==> src/rtl/hdr_entry_sequencer_pkg.sv <==
// Shared definitions for the HDR entry sequencer and its helpers.
//   - sequencer state encoding and debug struct
//   - descriptor field positions, mode / CCC constants, error codes
//   - register-file base address and watchdog limit
package hdr_entry_sequencer_pkg;

  localparam logic [11:0] CONFIG_BASE = 12'd1000;
  localparam int          TIMEOUT_CYC = 4096;
  localparam int          WDOG_W      = 13;

  localparam logic [2:0]  MODE_HDR_DDR = 3'd6;
  localparam logic [7:0]  ENTHDR0      = 8'h20;

  localparam logic [1:0]  ERR_NONE    = 2'b00;
  localparam logic [1:0]  ERR_MODE    = 2'b01;
  localparam logic [1:0]  ERR_NACK    = 2'b10;
  localparam logic [1:0]  ERR_TIMEOUT = 2'b11;

  // Descriptor byte 3 = {TOC, WROC, RnW, MODE[2:0], DTT[2:1]}; byte 1 bit 7 = CP.
  localparam int B3_TOC      = 7;
  localparam int B3_WROC     = 6;
  localparam int B3_RNW      = 5;
  localparam int B3_MODE_LSB = 2;
  localparam int B3_DTT_LSB  = 0;
  localparam int B1_CP       = 7;

  typedef enum logic [3:0] {
    ST_IDLE    = 4'd0,
    ST_FETCH   = 4'd1,
    ST_DECODE  = 4'd2,
    ST_SDR     = 4'd3,
    ST_DDR     = 4'd4,
    ST_EXIT    = 4'd5,
    ST_DONE    = 4'd6,
    ST_ERR     = 4'd7,
    ST_RELEASE = 4'd8
  } seq_state_t;

  // Debug view of the FSM and the latched descriptor fields.
  typedef struct packed {
    seq_state_t state;
    logic       cp;
    logic       toc;
    logic       wroc;
    logic       rnw;
    logic [2:0] mode;
    logic [1:0] dtt;
  } seq_dbg_t;

  function automatic logic [2:0] desc_mode(input logic [7:0] b3);
    return b3[B3_MODE_LSB +: 3];
  endfunction

endpackage

==> src/rtl/hdr_entry_sequencer_watchdog.sv <==
// seq_watchdog: cycle counter for wait-for-done states.
//   i_clk, i_rst : clock, synchronous active-high reset
//   i_clear      : zero the counter (asserted on the edge entering a wait state)
//   i_en         : count while in a wait state
//   i_limit      : terminal count; o_expired is high while the count equals it
// o_expired is combinational from the count so the owner can act in the same
// cycle; it does not depend on i_clear, which keeps the owner's loop acyclic.
module seq_watchdog #(
  parameter int W = 13
) (
  input  logic         i_clk,
  input  logic         i_rst,
  input  logic         i_clear,
  input  logic         i_en,
  input  logic [W-1:0] i_limit,
  output logic         o_expired
);

  logic [W-1:0] cnt;

  always_ff @(posedge i_clk) begin
    if (i_rst || i_clear) begin
      cnt <= '0;
    end else if (i_en && (cnt != i_limit)) begin
      cnt <= cnt + 1'b1;
    end
  end

  assign o_expired = i_en && (cnt == i_limit);

endmodule

==> src/rtl/hdr_entry_sequencer.sv <==
// hdr_entry_sequencer: schedules HDR entry for the I3C controller.
// Fetches a 4-byte descriptor, checks MODE, runs the SDR engine (broadcast +
// ENTHDR0), hands the bus to the HDR-DDR engine and optionally to the exit
// pattern generator. Only one engine enable is ever high.
//
// Ports:
//   i_sdr_clk, i_sdr_rst        clock, synchronous active-high reset
//   i_seq_en                    start request (level), sampled in IDLE
//   o_regf_rd_en/o_regf_addr    register-file read strobe/address
//   i_regf_data                 read data, valid the cycle after the strobe
//   o_sdr_en/o_sdr_code         SDR engine enable and CCC code
//   i_sdr_done/i_sdr_nack       SDR completion pulse and NACK flag
//   o_ddr_en/i_ddr_done         HDR-DDR engine enable / done pulse
//   o_exit_en/i_exit_done       exit-pattern enable / done pulse
//   o_busy                      high outside IDLE
//   o_seq_done/o_seq_err        one-cycle outcome pulses
//   o_err_code                  error cause, held until the next start
//   o_dbg                       FSM state and latched descriptor fields
//
// Engine handshake: an engine runs while its enable is high and reports
// completion with a single-cycle done pulse. On the edge that samples the
// done, the enable drops and the next enable rises. Done pulses seen in any
// other state are ignored; i_sdr_nack is only looked at together with
// i_sdr_done.
//
// Every output is a register loaded from the next state, so outputs change on
// the same edge as the state.
module hdr_entry_sequencer
  import hdr_entry_sequencer_pkg::*;
(
  input  logic        i_sdr_clk,
  input  logic        i_sdr_rst,
  input  logic        i_seq_en,
  output logic        o_regf_rd_en,
  output logic [11:0] o_regf_addr,
  input  logic [7:0]  i_regf_data,
  output logic        o_sdr_en,
  output logic [7:0]  o_sdr_code,
  input  logic        i_sdr_done,
  input  logic        i_sdr_nack,
  output logic        o_ddr_en,
  input  logic        i_ddr_done,
  output logic        o_exit_en,
  input  logic        i_exit_done,
  output logic        o_busy,
  output logic        o_seq_done,
  output logic        o_seq_err,
  output logic [1:0]  o_err_code,
  output seq_dbg_t    o_dbg
);

  seq_state_t state, state_next;
  logic [2:0] fetch_cnt, fetch_cnt_next;
  logic [1:0] err_next;
  logic [7:0] desc_b3;
  logic       desc_cp;
  logic       wd_expired;
  logic       wd_en;

  logic        rd_en_d;
  logic [11:0] addr_d;
  logic        sdr_en_d;
  logic [7:0]  sdr_code_d;
  logic        ddr_en_d;
  logic        exit_en_d;
  logic        busy_d;
  logic        done_d;
  logic        err_d;

  assign wd_en = (state == ST_SDR) || (state == ST_DDR) || (state == ST_EXIT);

  // Clearing on every state change zeroes the count on the edge that enters
  // SDR, DDR or EXIT, so the first cycle in each wait state counts 0.
  seq_watchdog #(.W(WDOG_W)) u_watchdog (
    .i_clk     (i_sdr_clk),
    .i_rst     (i_sdr_rst),
    .i_clear   (state_next != state),
    .i_en      (wd_en),
    .i_limit   (WDOG_W'(TIMEOUT_CYC - 1)),
    .o_expired (wd_expired)
  );

  // State and output registers.
  always_ff @(posedge i_sdr_clk) begin
    if (i_sdr_rst) begin
      state        <= ST_IDLE;
      fetch_cnt    <= '0;
      desc_b3      <= '0;
      desc_cp      <= 1'b0;
      o_regf_rd_en <= 1'b0;
      o_regf_addr  <= '0;
      o_sdr_en     <= 1'b0;
      o_sdr_code   <= 8'h00;
      o_ddr_en     <= 1'b0;
      o_exit_en    <= 1'b0;
      o_busy       <= 1'b0;
      o_seq_done   <= 1'b0;
      o_seq_err    <= 1'b0;
      o_err_code   <= ERR_NONE;
    end else begin
      state        <= state_next;
      fetch_cnt    <= fetch_cnt_next;
      // Read k is strobed in FETCH cycle k, so its data lands in cycle k+1.
      if (state == ST_FETCH) begin
        if (fetch_cnt == 3'd2) desc_cp <= i_regf_data[B1_CP];
        if (fetch_cnt == 3'd4) desc_b3 <= i_regf_data;
      end
      o_regf_rd_en <= rd_en_d;
      o_regf_addr  <= addr_d;
      o_sdr_en     <= sdr_en_d;
      o_sdr_code   <= sdr_code_d;
      o_ddr_en     <= ddr_en_d;
      o_exit_en    <= exit_en_d;
      o_busy       <= busy_d;
      o_seq_done   <= done_d;
      o_seq_err    <= err_d;
      o_err_code   <= err_next;
    end
  end

  // Next-state logic. In the wait states a done pulse takes priority over an
  // expiring watchdog in the same cycle.
  always_comb begin
    state_next = state;
    err_next   = o_err_code;
    case (state)
      ST_IDLE: begin
        if (i_seq_en) begin
          state_next = ST_FETCH;
          err_next   = ERR_NONE;
        end
      end
      ST_FETCH: begin
        if (fetch_cnt == 3'd4) state_next = ST_DECODE;
      end
      ST_DECODE: begin
        if (desc_mode(desc_b3) == MODE_HDR_DDR) begin
          state_next = ST_SDR;
        end else begin
          state_next = ST_ERR;
          err_next   = ERR_MODE;
        end
      end
      ST_SDR: begin
        if (i_sdr_done) begin
          if (i_sdr_nack) begin
            state_next = ST_ERR;
            err_next   = ERR_NACK;
          end else begin
            state_next = ST_DDR;
          end
        end else if (wd_expired) begin
          state_next = ST_ERR;
          err_next   = ERR_TIMEOUT;
        end
      end
      ST_DDR: begin
        if (i_ddr_done) begin
          state_next = desc_b3[B3_TOC] ? ST_EXIT : ST_DONE;
        end else if (wd_expired) begin
          state_next = ST_ERR;
          err_next   = ERR_TIMEOUT;
        end
      end
      ST_EXIT: begin
        if (i_exit_done) begin
          state_next = ST_DONE;
        end else if (wd_expired) begin
          state_next = ST_ERR;
          err_next   = ERR_TIMEOUT;
        end
      end
      ST_DONE:    state_next = ST_RELEASE;
      ST_ERR:     state_next = ST_RELEASE;
      ST_RELEASE: begin
        // A held request must be dropped before another run can start.
        if (!i_seq_en) state_next = ST_IDLE;
      end
      default:    state_next = ST_IDLE;
    endcase
  end

  // Output decode from the next state, loaded into the output registers.
  always_comb begin
    fetch_cnt_next = 3'd0;
    if (state_next == ST_FETCH && state == ST_FETCH) fetch_cnt_next = fetch_cnt + 3'd1;

    rd_en_d    = 1'b0;
    addr_d     = '0;
    sdr_en_d   = 1'b0;
    sdr_code_d = 8'h00;
    ddr_en_d   = 1'b0;
    exit_en_d  = 1'b0;
    busy_d     = (state_next != ST_IDLE);
    done_d     = (state_next == ST_DONE);
    err_d      = (state_next == ST_ERR);

    // The fifth FETCH cycle only captures byte 3; no read is issued.
    if (state_next == ST_FETCH && fetch_cnt_next < 3'd4) begin
      rd_en_d = 1'b1;
      addr_d  = CONFIG_BASE + {9'd0, fetch_cnt_next};
    end

    case (state_next)
      ST_SDR: begin
        sdr_en_d   = 1'b1;
        sdr_code_d = ENTHDR0;
      end
      ST_DDR:  ddr_en_d  = 1'b1;
      ST_EXIT: exit_en_d = 1'b1;
      default: ;
    endcase
  end

  // CP, WROC, RnW and DTT are latched for visibility only.
  always_comb begin
    o_dbg       = '0;
    o_dbg.state = state;
    o_dbg.cp    = desc_cp;
    o_dbg.toc   = desc_b3[B3_TOC];
    o_dbg.wroc  = desc_b3[B3_WROC];
    o_dbg.rnw   = desc_b3[B3_RNW];
    o_dbg.mode  = desc_b3[B3_MODE_LSB +: 3];
    o_dbg.dtt   = desc_b3[B3_DTT_LSB +: 2];
  end

endmodule
==> config.mk <==
export PLATFORM = asap7
export DESIGN_NAME = hdr_entry_sequencer
export DESIGN_NICKNAME = d
export VERILOG_FILES = /design/src/rtl/hdr_entry_sequencer_pkg.sv /design/src/rtl/hdr_entry_sequencer_watchdog.sv /design/src/rtl/hdr_entry_sequencer.sv
export SDC_FILE = /design/constraint.sdc
export NUM_CORES = 1
export LEC_CHECK = 0
export BUFFER_PORTS_ARGS = -buffer_cell BUFx2_ASAP7_75t_R
export CAP_MARGIN = 20
export CORE_MARGIN = 2
export CORE_UTILIZATION = 56
export CORNER = TC
export CTS_CLUSTER_DIAMETER = 40
export CTS_CLUSTER_SIZE = 8
export DETAILED_ROUTE_END_ITERATION = 12
export PLACE_DENSITY = 0.82
export SLEW_MARGIN = 30
export SYNTH_ARGS = -nofsm -noshare
export SYNTH_HDL_FRONTEND = slang
export SYNTH_HIERARCHICAL = 1
export SYNTH_MINIMUM_KEEP_SIZE = 0
export SYNTH_SLANG_ARGS = --single-unit
==> constraint.sdc <==
# times in ps, capacitances in fF
create_clock -name i_sdr_clk -period 540 [get_ports i_sdr_clk]
set_clock_uncertainty 5 [all_clocks]
set_input_delay 81 -clock i_sdr_clk [delete_from_list [all_inputs] [get_ports i_sdr_clk]]
set_output_delay 81 -clock i_sdr_clk [all_outputs]
set_load 3 [all_outputs]
==> asap7_excerpts/config.mk <==
# From asap7/config.mk (excerpt)
# A value set with ?= is a default, which the design's own settings replace.
export DONT_USE_CELLS          = *x1p*_ASAP7* *xp*_ASAP7*
export DONT_USE_CELLS          += SDF* ICG*
export IO_PLACER_H             ?= M4
export IO_PLACER_V             ?= M5
export MIN_ROUTING_LAYER       ?= M2
export MIN_CLK_ROUTING_LAYER   ?= M4
export MAX_ROUTING_LAYER       ?= M7
==> asap7_excerpts/tech.lef <==
# From asap7/lef/asap7_tech_1x_201209.lef (excerpt)
LAYER M2
  TYPE ROUTING ;
  DIRECTION HORIZONTAL ;
  WIDTH 0.018 ;
  PITCH 0.045 0.036 ;
END M2
LAYER M3
  TYPE ROUTING ;
  DIRECTION VERTICAL ;
  PITCH 0.036 ;
  WIDTH 0.018 ;
END M3
LAYER M4
  TYPE ROUTING ;
  DIRECTION HORIZONTAL ;
  PITCH 0.048 ;
  WIDTH 0.024 ;
END M4
LAYER M5
  TYPE ROUTING ;
  DIRECTION VERTICAL ;
  PITCH 0.048 ;
  WIDTH 0.024 ;
END M5
LAYER M6
  TYPE ROUTING ;
  DIRECTION HORIZONTAL ;
  PITCH 0.064 ;
  WIDTH 0.032 ;
END M6
LAYER M7
  TYPE ROUTING ;
  DIRECTION VERTICAL ;
  PITCH 0.064 ;
  WIDTH 0.032 ;
  TYPE ROUTING ;
  DIRECTION VERTICAL ;
END M7
# From asap7/lef/asap7sc7p5t_28_R_1x_220121a.lef (excerpt)
SITE asap7sc7p5t
  CLASS CORE ;
  SIZE 0.054 BY 0.270 ;
END asap7sc7p5t
==> asap7_excerpts/setRC.tcl <==
# From asap7/setRC.tcl (excerpt)
# kohm/um and fF/um, for estimates until the routed wires are extracted.
set_layer_rc -layer M2 -resistance 4.62311E-02 -capacitance 1.84542E-01
set_layer_rc -layer M3 -resistance 3.63251E-02 -capacitance 1.53955E-01
set_layer_rc -layer M4 -resistance 2.03083E-02 -capacitance 1.89434E-01
set_layer_rc -layer M5 -resistance 1.93005E-02 -capacitance 1.71593E-01
set_layer_rc -layer M6 -resistance 1.18619E-02 -capacitance 1.76146E-01
set_layer_rc -layer M7 -resistance 1.25311E-02 -capacitance 1.47030E-01
set_wire_rc -signal -resistance 3.23151E-02 -capacitance 1.73323E-01
set_wire_rc -clock -resistance 5.13971E-02 -capacitance 1.44549E-01
==> asap7_excerpts/cells.lib <==
/* An excerpt, not the whole library; the values are those that the flow read. Cells: for some kinds
   of gate, the type with the most instances after synthesis (run 1). Some cells of the worst setup
   path after synthesis (run 1) are included. Delay tables are given for some arcs of that path, cut
   to the rows and columns near its slews and loads. All files have the units and conditions of the
   first. Everything else is left out. */
/* asap7/lib/NLDM/asap7sc7p5t_AO_RVT_TT_nldm_211120.lib.gz */
library (asap7sc7p5t_AO_RVT_TT_nldm_211120) {
  delay_model : table_lookup;
  capacitive_load_unit (1,ff);
  leakage_power_unit : "1pW";
  time_unit : "1ps";
  voltage_unit : "1V";
  nom_temperature : 25;
  nom_voltage : 0.7;
  operating_conditions (PVT_0P7V_25C) {
    process : 1;
    temperature : 25;
    voltage : 0.7;
  }
  lu_table_template (delay_template_7x7_x1) {
    variable_1 : input_net_transition;
    variable_2 : total_output_net_capacitance;
  }
  cell (AO21x1_ASAP7_75t_R) {
    area : 0.08748;
    pin (Y) {
      direction : output;
      function : "(A1 * A2) + (B)";
      timing () {
        related_pin : "A2";
        timing_sense : positive_unate;
        timing_type : combinational;
        cell_fall (delay_template_7x7_x1) {
          index_1 ("5, 10, 20, 40");
          index_2 ("0.72, 1.44");
          values ( \
            "18.8993, 21.9158", \
            "20.3209, 23.341", \
            "23.3386, 26.3504", \
            "28.2761, 31.4172" \
          );
        }
      }
    }
    pin (A1) {
      direction : input;
      capacitance : 0.556025;
    }
    pin (A2) {
      direction : input;
      capacitance : 0.57002;
    }
    pin (B) {
      direction : input;
      capacitance : 0.570737;
    }
  }
}
/* asap7/lib/NLDM/asap7sc7p5t_INVBUF_RVT_TT_nldm_220122.lib.gz */
library (asap7sc7p5t_INVBUF_RVT_TT_nldm_211120) {
  lu_table_template (delay_template_7x7_x1) {
    variable_1 : input_net_transition;
    variable_2 : total_output_net_capacitance;
  }
  cell (BUFx2_ASAP7_75t_R) {
    area : 0.0729;
    leakage_power () {
      value : 136.426;
    }
    pin (Y) {
      direction : output;
      function : "A";
    }
    pin (A) {
      direction : input;
      capacitance : 0.534279;
    }
  }
  cell (INVx1_ASAP7_75t_R) {
    area : 0.04374;
    leakage_power () {
      value : 51.1588;
    }
    pin (Y) {
      direction : output;
      function : "!A";
      timing () {
        related_pin : "A";
        timing_sense : negative_unate;
        timing_type : combinational;
        cell_fall (delay_template_7x7_x1) {
          index_1 ("40, 80");
          index_2 ("2.88, 5.76, 11.52");
          values ( \
            "24.5832, 35.049, 53.655", \
            "33.1966, 47.1425, 68.0362" \
          );
        }
      }
    }
    pin (A) {
      direction : input;
      capacitance : 0.619928;
    }
  }
}
/* asap7/lib/NLDM/asap7sc7p5t_SEQ_RVT_TT_nldm_220123.lib */
library (asap7sc7p5t_SEQ_RVT_TT_nldm_220123) {
  lu_table_template (delay_template_7x7) {
    variable_1 : input_net_transition;
    variable_2 : total_output_net_capacitance;
  }
  cell (DFFHQNx1_ASAP7_75t_R) {
    area : 0.2916;
    leakage_power () {
      value : 229.737;
    }
    pin (QN) {
      direction : output;
      function : "IQN";
      timing () {
        related_pin : "CLK";
        timing_sense : non_unate;
        timing_type : rising_edge;
        cell_rise (delay_template_7x7) {
          index_1 ("5, 10, 20");
          index_2 ("2.88, 5.76");
          values ( \
            "59.6949, 73.0025", \
            "61.4278, 74.7336", \
            "64.6866, 77.9935" \
          );
        }
      }
    }
    pin (CLK) {
      direction : input;
      capacitance : 0.474736;
    }
    pin (D) {
      direction : input;
      capacitance : 0.558822;
    }
    ff (IQN,IQNN) {
      clocked_on : "CLK";
      next_state : "!D";
    }
  }
}
/* asap7/lib/NLDM/asap7sc7p5t_SIMPLE_RVT_TT_nldm_211120.lib.gz */
library (asap7sc7p5t_SIMPLE_RVT_TT_nldm_211120) {
  lu_table_template (delay_template_7x7_x1) {
    variable_1 : input_net_transition;
    variable_2 : total_output_net_capacitance;
  }
  cell (AND2x2_ASAP7_75t_R) {
    area : 0.08748;
    pin (Y) {
      direction : output;
      function : "(A * B)";
      timing () {
        related_pin : "A";
        timing_sense : positive_unate;
        timing_type : combinational;
        cell_fall (delay_template_7x7_x1) {
          index_1 ("10, 20, 40, 80");
          index_2 ("1.44, 2.88, 5.76");
          values ( \
            "21.725, 24.9537, 30.1952", \
            "25.4196, 28.5315, 33.8085", \
            "32.0602, 35.2617, 40.5906", \
            "42.0096, 45.4473, 51.0381" \
          );
        }
      }
    }
    pin (A) {
      direction : input;
      capacitance : 0.483326;
    }
    pin (B) {
      direction : input;
      capacitance : 0.526322;
    }
  }
  cell (NOR2x1_ASAP7_75t_R) {
    area : 0.08748;
    pin (Y) {
      direction : output;
      function : "(!A * !B)";
      timing () {
        related_pin : "B";
        timing_sense : negative_unate;
        timing_type : combinational;
        cell_rise (delay_template_7x7_x1) {
          index_1 ("5, 10, 20, 40");
          index_2 ("2.88, 5.76, 11.52");
          values ( \
            "16.8677, 28.0452, 50.4656", \
            "18.3724, 29.6078, 52.0548", \
            "21.623, 32.8967, 55.2697", \
            "27.8606, 39.4473, 61.8779" \
          );
        }
      }
    }
    pin (A) {
      direction : input;
      capacitance : 1.00136;
    }
    pin (B) {
      direction : input;
      capacitance : 1.01718;
    }
  }
  cell (OR3x1_ASAP7_75t_R) {
    area : 0.08748;
    pin (Y) {
      direction : output;
      function : "(A) + (B) + (C)";
      timing () {
        related_pin : "B";
        timing_sense : positive_unate;
        timing_type : combinational;
        cell_fall (delay_template_7x7_x1) {
          index_1 ("5, 10, 20, 40");
          index_2 ("1.44, 2.88, 5.76, 11.52");
          values ( \
            "31.0292, 36.947, 47.2419, 66.3424", \
            "32.1562, 38.094, 48.3869, 67.5059", \
            "34.5532, 40.4876, 50.7821, 69.9154", \
            "39.0772, 45.0603, 55.3883, 74.5117" \
          );
        }
      }
    }
    pin (A) {
      direction : input;
      capacitance : 0.591509;
    }
    pin (B) {
      direction : input;
      capacitance : 0.553062;
    }
    pin (C) {
      direction : input;
      capacitance : 0.553348;
    }
  }
}
Yosys cells after proc, flatten, opt, wreduce, memory -nomap -nowiden
Index checks and enable logic that the tools add are counted.
{"block": "totals", "register_bits": 58, "input_bits": 15, "wordCells": 85}
{"block": "classes", "muxes": 25, "magnitude_cmp": 1, "n_addsub": 3, "n_eq_ne": 25, "n_reduce_logical": 15, "bitwise_logic": 1}
{"op": "$eq A4 B3 Y1 const B", "count": 8}
{"op": "$pmux W4 S8", "count": 1}
{"op": "$mux W4", "count": 7}
{"op": "$mux W2", "count": 9}
{"op": "$add A13 B1 Y13 const B", "count": 1}
{"op": "$eq A13 B12 Y1 const B", "count": 1}
{"op": "$ne A13 B12 Y1 const B", "count": 1}
{"op": "$eq A4 B2 Y1 const B", "count": 3}
{"op": "$add A10 B3 Y11 const A", "count": 1}
{"op": "$pmux W2 S5", "count": 1}
{"op": "$eq A4 B1 Y1 const B", "count": 2}
{"op": "$ne A2 B2 Y1 const B", "count": 4}
{"op": "$eq A3 B3 Y1 const B", "count": 2}
{"op": "$mux W3", "count": 2}
{"op": "$mux W6", "count": 1}
{"op": "$reduce_and A6 Y1", "count": 1}
{"op": "$reduce_bool A5 Y1", "count": 1}
{"op": "$eq A4 B4 Y1 const B", "count": 1}
{"op": "$logic_and A1 B1 Y1", "count": 4}
{"op": "$logic_not A4 Y1", "count": 1}
{"op": "$mux W1", "count": 4}
{"op": "$ne A4 B4 Y1", "count": 1}
{"op": "$reduce_and A2 Y1", "count": 2}
{"op": "$reduce_bool A4 Y1", "count": 1}
{"op": "7 further kinds", "count": 10}

Longest topological paths before layout
Gate-level depths: netlist (run 1).
{"block": "logic_depth", "ltp_word": 14, "mapped_depth": 16, "ltp_nobuf": 14}

Modules after synthesis
Netlist (run 1), hierarchy kept.
{"mod": "hdr_entry_sequencer", "area_each_um2": 23.838, "n_inst": 1, "cells_each": 199}
{"mod": "seq_watchdog", "area_each_um2": 13.997, "n_inst": 1, "cells_each": 101}

Worst setup path after synthesis (run 1)
OpenSTA, ideal clock, no wires.
{"block": "synth_path", "path_kind": "flip-flop to flip-flop", "startpoint": "register state[1]", "endpoint": "register u_watchdog.cnt[2]", "arrival_ps": 468.7, "n_path_buf": 0, "t_required_ps": 513.9, "slack_ps": 45.2, "path_stages_with_launch": 14, "setup_ps": 21.1, "synth_period_minus_slack_ps": 494.8, "path_cell_list": "DFFHQNx1 INVx1 AND2x2 AO21x1 AND2x2 AND2x2 OR3x1 OA211x2 OR3x1 AO221x1 NOR2x1 INVx1 AO21x1 AOI21x1"}
{"block": "synth_between", "elab_chain_len": 9, "elab_cells_between_ends": 24}
{"item": "from (decl)", "line": "hdr_entry_sequencer.sv:52", "text": "seq_state_t state, state_next;"}
{"item": "from (signal assigned)", "line": "hdr_entry_sequencer.sv:101", "text": "state <= state_next;"}
{"item": "$eq A4 B2 Y1 / $eq A4 B3 Y1 (equally long branches)", "line": "hdr_entry_sequencer.sv:70", "text": "assign wd_en = (state == ST_SDR) || (state == ST_DDR) || (state == ST_EXIT);"}
{"item": "$logic_or A1 B1 Y1", "line": "hdr_entry_sequencer.sv:70"}
{"item": "$logic_or A1 B1 Y1 (*)", "line": "hdr_entry_sequencer.sv:70"}
{"item": "net wd_en", "line": "hdr_entry_sequencer.sv:58", "text": "logic wd_en;"}
{"item": "$logic_and A1 B1 Y1 (*)", "line": "hdr_entry_sequencer_watchdog.sv:29", "text": "assign o_expired = i_en && (cnt == i_limit);"}
{"item": "net wd_expired", "line": "hdr_entry_sequencer.sv:57", "text": "logic wd_expired;"}
{"item": "$mux W4 (*)", "line": "hdr_entry_sequencer.sv:152, hdr_entry_sequencer.sv:160, hdr_entry_sequencer.sv:168"}
{"item": "$mux W4, on equally long branches", "line": "hdr_entry_sequencer.sv:145, hdr_entry_sequencer.sv:158, hdr_entry_sequencer.sv:166"}
{"item": "$pmux W4 S8 (*)", "line": "hdr_entry_sequencer.sv:126", "text": "case (state)"}
{"item": "$ne A4 B4 Y1 (*)", "line": "hdr_entry_sequencer.sv:77", "text": ".i_clear (state_next != state),"}
{"item": "$logic_or A1 B1 Y1 (*)", "line": "hdr_entry_sequencer_watchdog.sv:22", "text": "if (i_rst || i_clear) begin"}
{"item": "to (signal assigned)", "line": "hdr_entry_sequencer_watchdog.sv:25", "text": "cnt <= cnt + 1'b1;"}
{"item": "to (decl)", "line": "hdr_entry_sequencer_watchdog.sv:19", "text": "logic [W-1:0] cnt;"}
Mark *: on every way through the listed nets, which the timed path passes. The rest lies on a longest branch.
A chain may end at the register's enable or synchronous reset.

Final worst setup path (run 1)
{"block": "layout_path", "startpoint": "register state[2]", "endpoint": "register u_watchdog.cnt[2]"}
The elaborated chain is that of the path after synthesis.

The excerpt's cells in the synthesized netlist (run 1)
{"cell_type": "DFFHQNx1", "count": 42, "area_um2": 12.247}
{"cell_type": "INVx1", "count": 42, "area_um2": 1.837}
{"cell_type": "BUFx2", "count": 23, "area_um2": 1.677}
{"cell_type": "AO21x1", "count": 17, "area_um2": 1.487}
{"cell_type": "AND2x2", "count": 13, "area_um2": 1.137}
{"cell_type": "OR3x1", "count": 13, "area_um2": 1.137}
{"cell_type": "NOR2x1", "count": 4, "area_um2": 0.350}
{"cell_type": "other types (30)", "count": 146, "area_um2": 17.963}
{"cell_type": "total", "count": 300, "area_um2": 37.835}

Slew, load and delay along the worst setup path after synthesis (run 1)
OpenSTA, ideal clock, no wires.
{"block": "synth_launch", "path_kind": "flip-flop to flip-flop", "launch_clock_arrival_ps": 0.0}
{"cell_type": "DFFHQNx1", "pins": "CLK to QN", "edge_in_out": "rise to rise", "input_slew_ps": 0.0, "output_load_fF": 3.88, "cell_delay_ps": 62.6}
{"cell_type": "INVx1", "pins": "A to Y", "edge_in_out": "rise to fall", "input_slew_ps": 45.4, "output_load_fF": 6.73, "cell_delay_ps": 39.8}
{"cell_type": "AND2x2", "pins": "A to Y", "edge_in_out": "fall to fall", "input_slew_ps": 51.9, "output_load_fF": 1.72, "cell_delay_ps": 35.7}
{"cell_type": "AO21x1", "pins": "A2 to Y", "edge_in_out": "fall to fall", "input_slew_ps": 12.3, "output_load_fF": 0.53, "cell_delay_ps": 20.2}
{"cell_type": "AND2x2", "pins": "B to Y", "edge_in_out": "fall to fall", "input_slew_ps": 9.1, "output_load_fF": 3.58, "cell_delay_ps": 24.8}
{"cell_type": "AND2x2", "pins": "A to Y", "edge_in_out": "fall to fall", "input_slew_ps": 16.9, "output_load_fF": 1.17, "cell_delay_ps": 23.7}
{"cell_type": "OR3x1", "pins": "B to Y", "edge_in_out": "fall to fall", "input_slew_ps": 9.3, "output_load_fF": 2.08, "cell_delay_ps": 34.7}
{"cell_type": "OA211x2", "pins": "C to Y", "edge_in_out": "fall to fall", "input_slew_ps": 21.3, "output_load_fF": 1.83, "cell_delay_ps": 43.7}
{"cell_type": "OR3x1", "pins": "B to Y", "edge_in_out": "fall to fall", "input_slew_ps": 16.9, "output_load_fF": 3.57, "cell_delay_ps": 42.2}
{"cell_type": "AO221x1", "pins": "A2 to Y", "edge_in_out": "fall to fall", "input_slew_ps": 30.5, "output_load_fF": 1.01, "cell_delay_ps": 36.5}
{"cell_type": "NOR2x1", "pins": "B to Y", "edge_in_out": "fall to rise", "input_slew_ps": 14.3, "output_load_fF": 6.20, "cell_delay_ps": 32.7}
{"cell_type": "INVx1", "pins": "A to Y", "edge_in_out": "rise to fall", "input_slew_ps": 57.2, "output_load_fF": 3.41, "cell_delay_ps": 30.5}
{"cell_type": "AO21x1", "pins": "B to Y", "edge_in_out": "fall to fall", "input_slew_ps": 35.0, "output_load_fF": 1.13, "cell_delay_ps": 29.7}
{"cell_type": "AOI21x1", "pins": "B to Y", "edge_in_out": "fall to rise", "input_slew_ps": 13.0, "output_load_fF": 0.56, "cell_delay_ps": 12.0}
{"block": "synth_capture", "arrival_ps": 468.7, "t_required_ps": 513.9, "slack_ps": 45.2}

==> impl_metrics.json, run 1 <==
{
  "rows": 29,
  "power_mw": 0.210,
  "powerDensity_nw_per_um2": 4840,
  "final.period_utilization_pct": 88.5,
  "synth_compound_area_share_pct": 21.5,
  "clkSlewWorstSetupHoldPaths_ps": 40,
  "cts.repair.resized": 0,
  "syn_inst": 300,
  "tns_ps": 0,
  "slew_violations": 0,
  "critPathBufInv": 2,
  "path_cells": "INVx2 -> AND2x2 -> AO21x1 -> AND2x2 -> AND2x2 -> OR3x1 -> OA211x2 -> OR3x1 -> AO221x1 -> NOR2x1 -> INVx1 -> AO21x1 -> AOI21x1",
  "nets": 376,
  "fp.dieW_um": 12.2,
  "slowest_stage": "DFFHQNx1",
  "die_area_sq_um": 149,
  "ys_types": 37,
  "cts-htree-levels": 2,
  "internal_power_mw": 0.148,
  "clockBufferDepth": 2,
  "vdd_drop_max_uv": 2130,
  "grt.total_usage_pct": 5.97,
  "p_switching_mw": 0.0613,
  "cts_made_buffers": 5,
  "dr.pass1.iters": 4,
  "drive_above_1_share_pct": 39.5,
  "synth_top_area_cell": "DFFHQNx1",
  "slew-limit-headroom_pct": 62.2,
  "postCtsSetupBuffers": 0,
  "pwr-share-seq_pct": 46.7,
  "path_class": "flip-flop to flip-flop",
  "cp-start-kind": "flip-flop",
  "period_minus_slack_ps": 478,
  "synth_comb_area_leader": "simple AND/OR/NAND/NOR gates",
  "netlist_area_sq_um": 37.8,
  "core_area_sq_um": 63.8,
  "timing.fmax_ghz": 2.09,
  "m2_length_um": 281,
  "viasPerCell": 6.53,
  "cap_viol_max_count": 0,
  "ys_ff_latch": 42,
  "setup_viol": 0,
  "gr-total-overflow": 0,
  "grt_start_max_net_pins": 20,
  "cp_slowest_stage_delay_ps": 90,
  "yosysWarnings": 33,
  "n_antenna_cell": 0,
  "path_delay_family": "simple AND/OR/NAND/NOR gates",
  "end_kind": "flip-flop",
  "rsz0062_at_grt": "false",
  "ios": 57,
  "leakage_nw": 38.5,
  "swShare_pct": 29.3,
  "worstHoldPathType": "input pin to flip-flop",
  "pwr-share-clk_pct": 28.9,
  "multi_input_area_sq_um": 21.3,
  "final_common_cell": "BUFx2",
  "wl_m3_um": 320,
  "async_reset_ff_share_pct": 0,
  "crit_top_cell": "AND2x2",
  "drt-initial-drc-count": 65,
  "grt_pass1_wl_um": 1190,
  "cts.sinks": 42,
  "arrival_ps": 514,
  "wl_per_cell_um": 1.74,
  "outcome": "finished, final reports clean",
  "vias": 2741,
  "hold_viol": 0,
  "synth_ff_type": "DFFHQNx1",
  "gp_congestion": 0.553,
  "required_ps": 576,
  "nFillCells": 352,
  "seqCellArea_sq_um": 12.2,
  "grt_pass1_vias": 2552,
  "comb_power_share_pct": 24.5,
  "dp_hpwl_um": 595,
  "ys_seq_area_share_pct": 32.4,
  "io_buffers": 46,
  "root_buffer": "BUFx2",
  "worstSkewPairLatency_ps": 55,
  "worstMarginPinSlew_ps": 121,
  "start_util_pct": 59.3,
  "yosys.area_share.simple_pct": 25.0,
  "avgSynthCellArea_sq_um": 0.126,
  "crit_fanout": 8,
  "area_delta_synth_final_pct": 14.5,
  "drtAntennaViolNets": 0,
  "cts_hold_buf": 0,
  "m4_length_um": 103,
  "wirelength_um": 731,
  "cts_tree": "done",
  "synthTopCellsByArea": "DFFHQNx1 (32%), OA211x2 (5.2%), XOR2x2 (5.1%), INVx1 (4.9%), XNOR2x2 (4.7%)",
  "synth_top_area_share_pct": 32.4,
  "synth-xor-area-share_pct": 9.75,
  "synth_fa_ha_area_share_pct": 0,
  "die_height_um": 12.2,
  "route.detailed.drc": 0,
  "final_cell_mix": "BUFx2 (52), INVx1 (42), DFFHQNx1 (42)"
}
final cells by class:
type,instances,area share [%]
multi-input combinational,185,49.1
clock buffer,7,2.02
tap,58,3.90
clock inverter,1,0.168
tie,32,3.23
sequential,42,28.3
inverter,44,4.51
timing repair buffer,51,8.75
flip-flops by register name (all words and copies together) (netlist names):
register and flops:
u_watchdog/cnt 13, desc_b3 8, o_regf_addr 4, state 4
fetch_cnt 3, o_err_code 2, desc_cp 1, o_busy 1
o_ddr_en 1, o_exit_en 1, o_regf_rd_en 1, o_sdr_code 1
o_seq_done 1, o_seq_err 1
worst reg2reg max path: cells and delay by family, from the launching register on:
kind	cells	stage delay [ps]
AND/OR/NAND/NOR	6	175
flip-flops	1	90
buffers and inverters	2	48
AO/OA/AOI/OAI	5	148
metrics by stage:
step	setup slack (ps)	hold slack (ps)	std cells	area, sq um	util [%]
2_1_floorplan	45.2	53.3	330	39.1	-
3_3_place_gp	76.8	55.9	412	42.4	66.4
3_5_place_dp	68.6	56.4	412	42.4	66.4
4_1_cts	63.1	31.8	420	43.3	67.8
5_1_grt	42.9	29.9	420	43.3	67.8
6_report	62.2	33.3	420	43.3	67.8
cell families (layout without fill, tap and decap cells):
group | after synthesis | count (layout)
compound gates | 66 | 66
simple gates | 96 | 96
flops | 42 | 42
xor+xnor | 23 | 23
buf+inv | 71 | 103
other cells | 2 | 32
cell usage after synthesis (7+ instances only):
master,n
AND4x1,8
BUFx2,23
OR3x1,13
XOR2x2,12
INVx1,42
AND3x2,8
XNOR2x2,11
OA21x2,7
DFFHQNx1,42
OA211x2,17
AND3x1,15
AO21x1,17
NAND2x1,11
AND2x2,13
OR4x1,10
AOI21x1,7
per-layer routing:
metal  track usage (%)  vias up  part of all wire, %
M4                3.32       31                   14
M6                   0        0                    0
M5                1.44        0                  3.4
M7                   0        -                    0
M3                11.0      186                   44
M1                   -     1112                    -
M2                13.4     1412                   38
path summary, 6_finish.rpt:
kind	cells past startpoint	slack [ps]	start	endpoint
setup / recovery	13	62	state[2]	u_watchdog/cnt[2]
setup reg to reg	13	62	state[2]	u_watchdog/cnt[2]
hold / removal	2	33	i_sdr_rst	state[3]
hold reg to reg	1	55	u_watchdog/cnt[6]	u_watchdog/cnt[6]
power groups by stage:
stage	combinational (mW)	sequential [mW]	clock, mW
6_report	0.0513	0.0978	0.0605
5_1_grt	0.0539	0.0980	0.0637
4_1_cts	0.0513	0.0978	0.0611
3_5_place_dp	0.0512	0.102	0
3_3_place_gp	0.0507	0.102	0
2_1_floorplan	0.0380	0.101	0
Power figures use the tool's default switching activity.
==> inputs of run 2 (changes only) <==
--- a/config.mk
+++ b/config.mk
@@ -5,15 +5,15 @@
 export SDC_FILE = /design/constraint.sdc
 export NUM_CORES = 1
 export LEC_CHECK = 0
-export BUFFER_PORTS_ARGS = -buffer_cell BUFx2_ASAP7_75t_R
 export CAP_MARGIN = 20
 export CORE_MARGIN = 2
-export CORE_UTILIZATION = 56
+export CORE_UTILIZATION = 59
 export CORNER = TC
 export CTS_CLUSTER_DIAMETER = 40
 export CTS_CLUSTER_SIZE = 8
 export DETAILED_ROUTE_END_ITERATION = 12
-export PLACE_DENSITY = 0.82
+export DONT_BUFFER_PORTS = 1
+export PLACE_DENSITY = 0.77
 export SLEW_MARGIN = 30
 export SYNTH_ARGS = -nofsm -noshare
 export SYNTH_HDL_FRONTEND = slang
==> impl_metrics.json, run 2 (same netlist as run 1, synthesis figures left out) <==
{
  "outcome": "finished, final reports clean",
  "dp_hpwl_um": 546,
  "r2r_slack_ps": 27,
  "grt.total_usage_pct": 5.63,
  "gr-max-usage-layer": "M2",
  "pwr-share-clk_pct": 31.3,
  "root_buffer": "BUFx2",
  "tns_ps": 0,
  "dpl-instance-area_sq_um": 39.0,
  "wl_per_cell_um": 1.82,
  "wirelength_um": 681,
  "crit_top_cell": "AND2x2",
  "cts.sinks": 42,
  "setup_viol": 0,
  "slowest_stage": "DFFHQNx1",
  "cp-start-kind": "flip-flop",
  "worstSkewPairLatency_ps": 56,
  "crit_fanout": 10,
  "cts_hold_buf": 0,
  "viasPerCell": 6.71,
  "io_buffers": 0,
  "p_switching_mw": 0.0562,
  "swShare_pct": 28.6,
  "hold_viol": 0,
  "worstHoldPathType": "input pin to flip-flop",
  "leakage_nw": 34.3,
  "reg2reg_to": "u_watchdog/cnt[2]",
  "grt_pass1_vias": 2324,
  "slew_violations": 0,
  "final_cell_mix": "INVx1 (42), DFFHQNx1 (42), TIEHIx1 (19)",
  "worstMarginPinSlew_ps": 173,
  "core_area_sq_um": 62.2,
  "final_util_pct": 64.3,
  "power_mw": 0.196,
  "period_minus_slack_ps": 513,
  "holdCritStartpoint": "i_sdr_rst",
  "arrival_ps": 550,
  "rr_worst_depth": 13,
  "postCtsSetupBuffers": 0,
  "pwr-share-seq_pct": 49.3,
  "cts_made_buffers": 5,
  "die_height_um": 12.0,
  "critPathBufInv": 2,
  "clkSlewWorstSetupHoldPaths_ps": 41,
  "timing.fmax_ghz": 1.95,
  "pre_cts_ws_ps": 33.9,
  "grt_pass1_wl_um": 1090,
  "required_ps": 576,
  "gp_congestion": 0.552,
  "rows": 29,
  "whs_endpoint": "state[3]",
  "powerDensity_nw_per_um2": 4910,
  "path_class": "flip-flop to flip-flop",
  "slew-limit-headroom_pct": 46.0,
  "gr-total-overflow": 0,
  "internal_power_mw": 0.140,
  "cp_slowest_stage_delay_ps": 88,
  "top_regs": "u_watchdog/cnt: 13 flops, desc_b3: 8 flops",
  "drive_above_1_share_pct": 30.7,
  "cts-htree-levels": 2,
  "largest_reg_flops": 13,
  "cap_viol_max_count": 0,
  "route.detailed.drc": 0,
  "clockBufferDepth": 2,
  "grt_util_m3_pct": 10.2,
  "r2r_start": "state[1]",
  "n_antenna_cell": 0,
  "hold_path_depth": 1,
  "path_delay_family": "simple AND/OR/NAND/NOR gates",
  "comb_power_share_pct": 19.4,
  "drtAntennaViolNets": 0,
  "finalWorstSetupSlack_ps": 26.6,
  "area_delta_synth_final_pct": 5.63,
  "vdd_drop_max_uv": 1350,
  "top_register": "u_watchdog/cnt",
  "fin_area_sq_um": 40.0,
  "use_m4_pct": 3.64,
  "grt_start_max_net_pins": 20,
  "final.period_utilization_pct": 95.1,
  "vias": 2509,
  "cts.repair.resized": 0,
  "rsz0062_at_grt": "false",
  "drt-initial-drc-count": 66,
  "path_cells": "INVx1 -> AND2x2 -> AO21x1 -> AND2x2 -> AND2x2 -> OR3x1 -> OA211x2 -> OR3x1 -> AO221x1 -> NOR2x1 -> INVx1 -> AO21x1 -> AOI21x1",
  "dr.pass1.iters": 2,
  "cts_tree": "done",
  "start_util_pct": 60.9,
  "gr-usage-m2_pct": 12.4,
  "end_kind": "flip-flop",
  "nets": 330,
  "ios": 57,
  "fp.dieW_um": 12.0,
  "die_area_sq_um": 144
}
[run 2: metal layers]
metal  up-vias  wire [um]  share of wire [%]
M3         165        296                 43
M4          30         96                 14
M2        1294        267                 39
M6           0          0                  0
M1        1020          -                  -
M5           0         20                2.9
M7           -          0                  0
[run 2: area by class of cell]
class,count,area [sq um]
Tap cell,58,1.69
Multi-Input combinational cell,185,21.3
Clock buffer,7,0.875
Timing Repair Buffer,5,0.437
Fill cell,340,22.2
Clock inverter,1,0.0729
Inverter,44,1.95
Sequential cell,42,12.2
Tie cell,32,1.40
[run 2: how the worst max path moves through the flow]
stage,from,to,slack (ps),depth (start not counted)
finish,state[1],u_watchdog/cnt[2],27,13
global route,state[1],u_watchdog/cnt[2],6,13
CTS,state[1],u_watchdog/cnt[2],30,13
detailed placement,state[1],u_watchdog/cnt[2],34,13
global placement,state[1],u_watchdog/cnt[2],41,13
floorplan,state[1],u_watchdog/cnt[2],45,13
[run 2: through the flow]
step / hold slack [ps] / instances
floorplan: 53.3 / 330
global placement: 56.7 / 366
detailed placement: 56.6 / 366
CTS: 6.21 / 374
global route: 4.56 / 374
finish: 6.53 / 374
[run 2: worst register-to-register path: stages, from the launching register on]
cell and delay, ps:
DFFHQNx1 88, INVx1 21, AND2x2 28, AO21x1 21, AND2x2 26, AND2x2 26
OR3x1 35, OA211x2 45, OR3x1 44, AO221x1 39, NOR2x1 38, INVx1 39
AO21x1 32, AOI21x1 13
[run 2: power groups by stage]
stage | Clock [mW] | Sequential, mW | Combinational (mW)
CTS | 0.0619 | 0.0967 | 0.0379
finish | 0.0614 | 0.0967 | 0.0381
global placement | 0 | 0.101 | 0.0376
detailed placement | 0 | 0.101 | 0.0379
floorplan | 0 | 0.101 | 0.0380
global route | 0.0643 | 0.0968 | 0.0399
==> inputs of run 3 (changes only) <==
--- a/constraint.sdc
+++ b/constraint.sdc
@@ -3,4 +3,4 @@
 set_clock_uncertainty 5 [all_clocks]
 set_input_delay 81 -clock i_sdr_clk [delete_from_list [all_inputs] [get_ports i_sdr_clk]]
 set_output_delay 81 -clock i_sdr_clk [all_outputs]
-set_load 3 [all_outputs]
+set_load 5 [all_outputs]
==> impl_metrics.json, run 3 (same netlist as run 1, synthesis figures left out) <==
{
  "outcome": "finished, final reports clean",
  "slowest_stage": "DFFHQNx1",
  "holdCritStartpoint": "i_sdr_rst",
  "path_delay_family": "simple AND/OR/NAND/NOR gates",
  "die_height_um": 12.0,
  "vdd_drop_max_uv": 1370,
  "clkSlewWorstSetupHoldPaths_ps": 42,
  "grt_pass1_vias": 2277,
  "dp_hpwl_um": 538,
  "fp.dieW_um": 12.0,
  "worstHoldPathType": "input pin to flip-flop",
  "powerDensity_nw_per_um2": 5000,
  "power_mw": 0.200,
  "setup_viol": 0,
  "clockBufferDepth": 2,
  "worstSkewPairLatency_ps": 56,
  "cp-start-kind": "flip-flop",
  "hold_viol": 0,
  "cts_made_buffers": 5,
  "grt.total_usage_pct": 5.50,
  "period_minus_slack_ps": 521,
  "wirelength_um": 669,
  "crit_top_cell": "AND2x2",
  "nFillCells": 323,
  "slew_violations": 0,
  "cts_hold_buf": 0,
  "hold_slack_ps": 7.28,
  "placed_cells": 367,
  "top_register": "u_watchdog/cnt",
  "cts_tree": "done",
  "gp_congestion": 0.549,
  "gr-total-overflow": 0,
  "top_regs": "u_watchdog/cnt: 13 flops, desc_b3: 8 flops",
  "start_util_pct": 60.9,
  "grt_start_max_net_pins": 20,
  "cap_viol_max_count": 0,
  "timing.fmax_ghz": 1.92,
  "vias": 2523,
  "r2r_start": "state[1]",
  "dpl-instance-area_sq_um": 39.1,
  "drive_above_1_share_pct": 30.9,
  "final_util_pct": 64.4,
  "rows": 29,
  "area_delta_synth_final_pct": 5.86,
  "wl_per_cell_um": 1.78,
  "root_buffer": "BUFx2",
  "cp-startpoint": "state[1]",
  "n_antenna_cell": 0,
  "path_class": "flip-flop to flip-flop",
  "final.period_utilization_pct": 96.4,
  "viasPerCell": 6.73,
  "slew-limit-headroom_pct": 61.2,
  "nets": 331,
  "required_ps": 575,
  "grt_pass1_wl_um": 1070,
  "critPathBufInv": 2,
  "cts-htree-levels": 2,
  "path_cells": "INVx1 -> AND2x2 -> AO21x1 -> AND2x2 -> AND2x2 -> OR3x1 -> OA211x2 -> OR3x1 -> AO221x1 -> NOR2x1 -> INVx1 -> AO21x1 -> AOI21x1",
  "postCtsSetupBuffers": 0,
  "leakage_nw": 34.4,
  "drtAntennaViolNets": 0,
  "cts.sinks": 42,
  "io_buffers": 0,
  "cp_slowest_stage_delay_ps": 87,
  "crit_fanout": 10,
  "tns_ps": 0,
  "route.detailed.drc": 0,
  "ios": 57,
  "r2r_slack_ps": 19,
  "die_area_sq_um": 144,
  "finalWorstSetupSlack_ps": 19.3,
  "cts.repair.resized": 0,
  "worstMarginPinSlew_ps": 124,
  "arrival_ps": 556,
  "pre_cts_ws_ps": 29.8,
  "fin_area_sq_um": 40.1,
  "core_area_sq_um": 62.2,
  "layout.cells.non_filler": 375,
  "largest_reg_flops": 13,
  "final_cell_mix": "INVx1 (42), DFFHQNx1 (42), TIEHIx1 (19)",
  "dr.pass1.iters": 4,
  "end_kind": "flip-flop",
  "drt-initial-drc-count": 52,
  "rsz0062_at_grt": "false"
}
==> run 3: layer usage <==
| layer | vias up | global-route usage, % | wire length [um] |
|---|---|---|---|
| M7 | - | 0 | 0 |
| M6 | 0 | 0 | 0 |
| M5 | 0 | 1.33 | 20 |
| M4 | 30 | 3.05 | 94 |
| M3 | 170 | 9.92 | 291 |
| M2 | 1301 | 12.6 | 263 |
| M1 | 1022 | - | - |
==> run 3: worst paths after layout <==
path	end	depth (start not counted)
hold / removal	state[3]	1
hold reg to reg	u_watchdog/cnt[10]	1
setup / recovery	u_watchdog/cnt[2]	13
setup reg to reg	u_watchdog/cnt[2]	13
==> run 3: final cells by class <==
type                            instances  area [sq um]  share of cell area, %
Tap cell                               58          1.69                   4.22
Multi-Input combinational cell        185          21.3                   53.1
Tie cell                               32          1.40                   3.49
Inverter                               44          1.95                   4.88
Clock buffer                            7         0.875                   2.18
Sequential cell                        42          12.2                   30.6
Clock inverter                          1        0.0729                  0.182
Timing Repair Buffer                    6         0.525                   1.31
==> run 3: where the power goes <==
| part | internal, mW | switching, mW | leakage [nW] |
|---|---|---|---|
| Sequential | 0.0950 | 0.00168 | 9.24 |
| Clock | 0.0303 | 0.0307 | 1.20 |
| Combinational | 0.0151 | 0.0274 | 24.0 |
| Total | 0.140 | 0.0598 | 34.4 |
==> run 3: worst register-to-register path, stage by stage, from the launching register on <==
cell and delay, ps:
DFFHQNx1 87, INVx1 22, AND2x2 28, AO21x1 21
AND2x2 26, AND2x2 26, OR3x1 36, OA211x2 45
OR3x1 45, AO221x1 39, NOR2x1 39, INVx1 40
AO21x1 32, AOI21x1 13
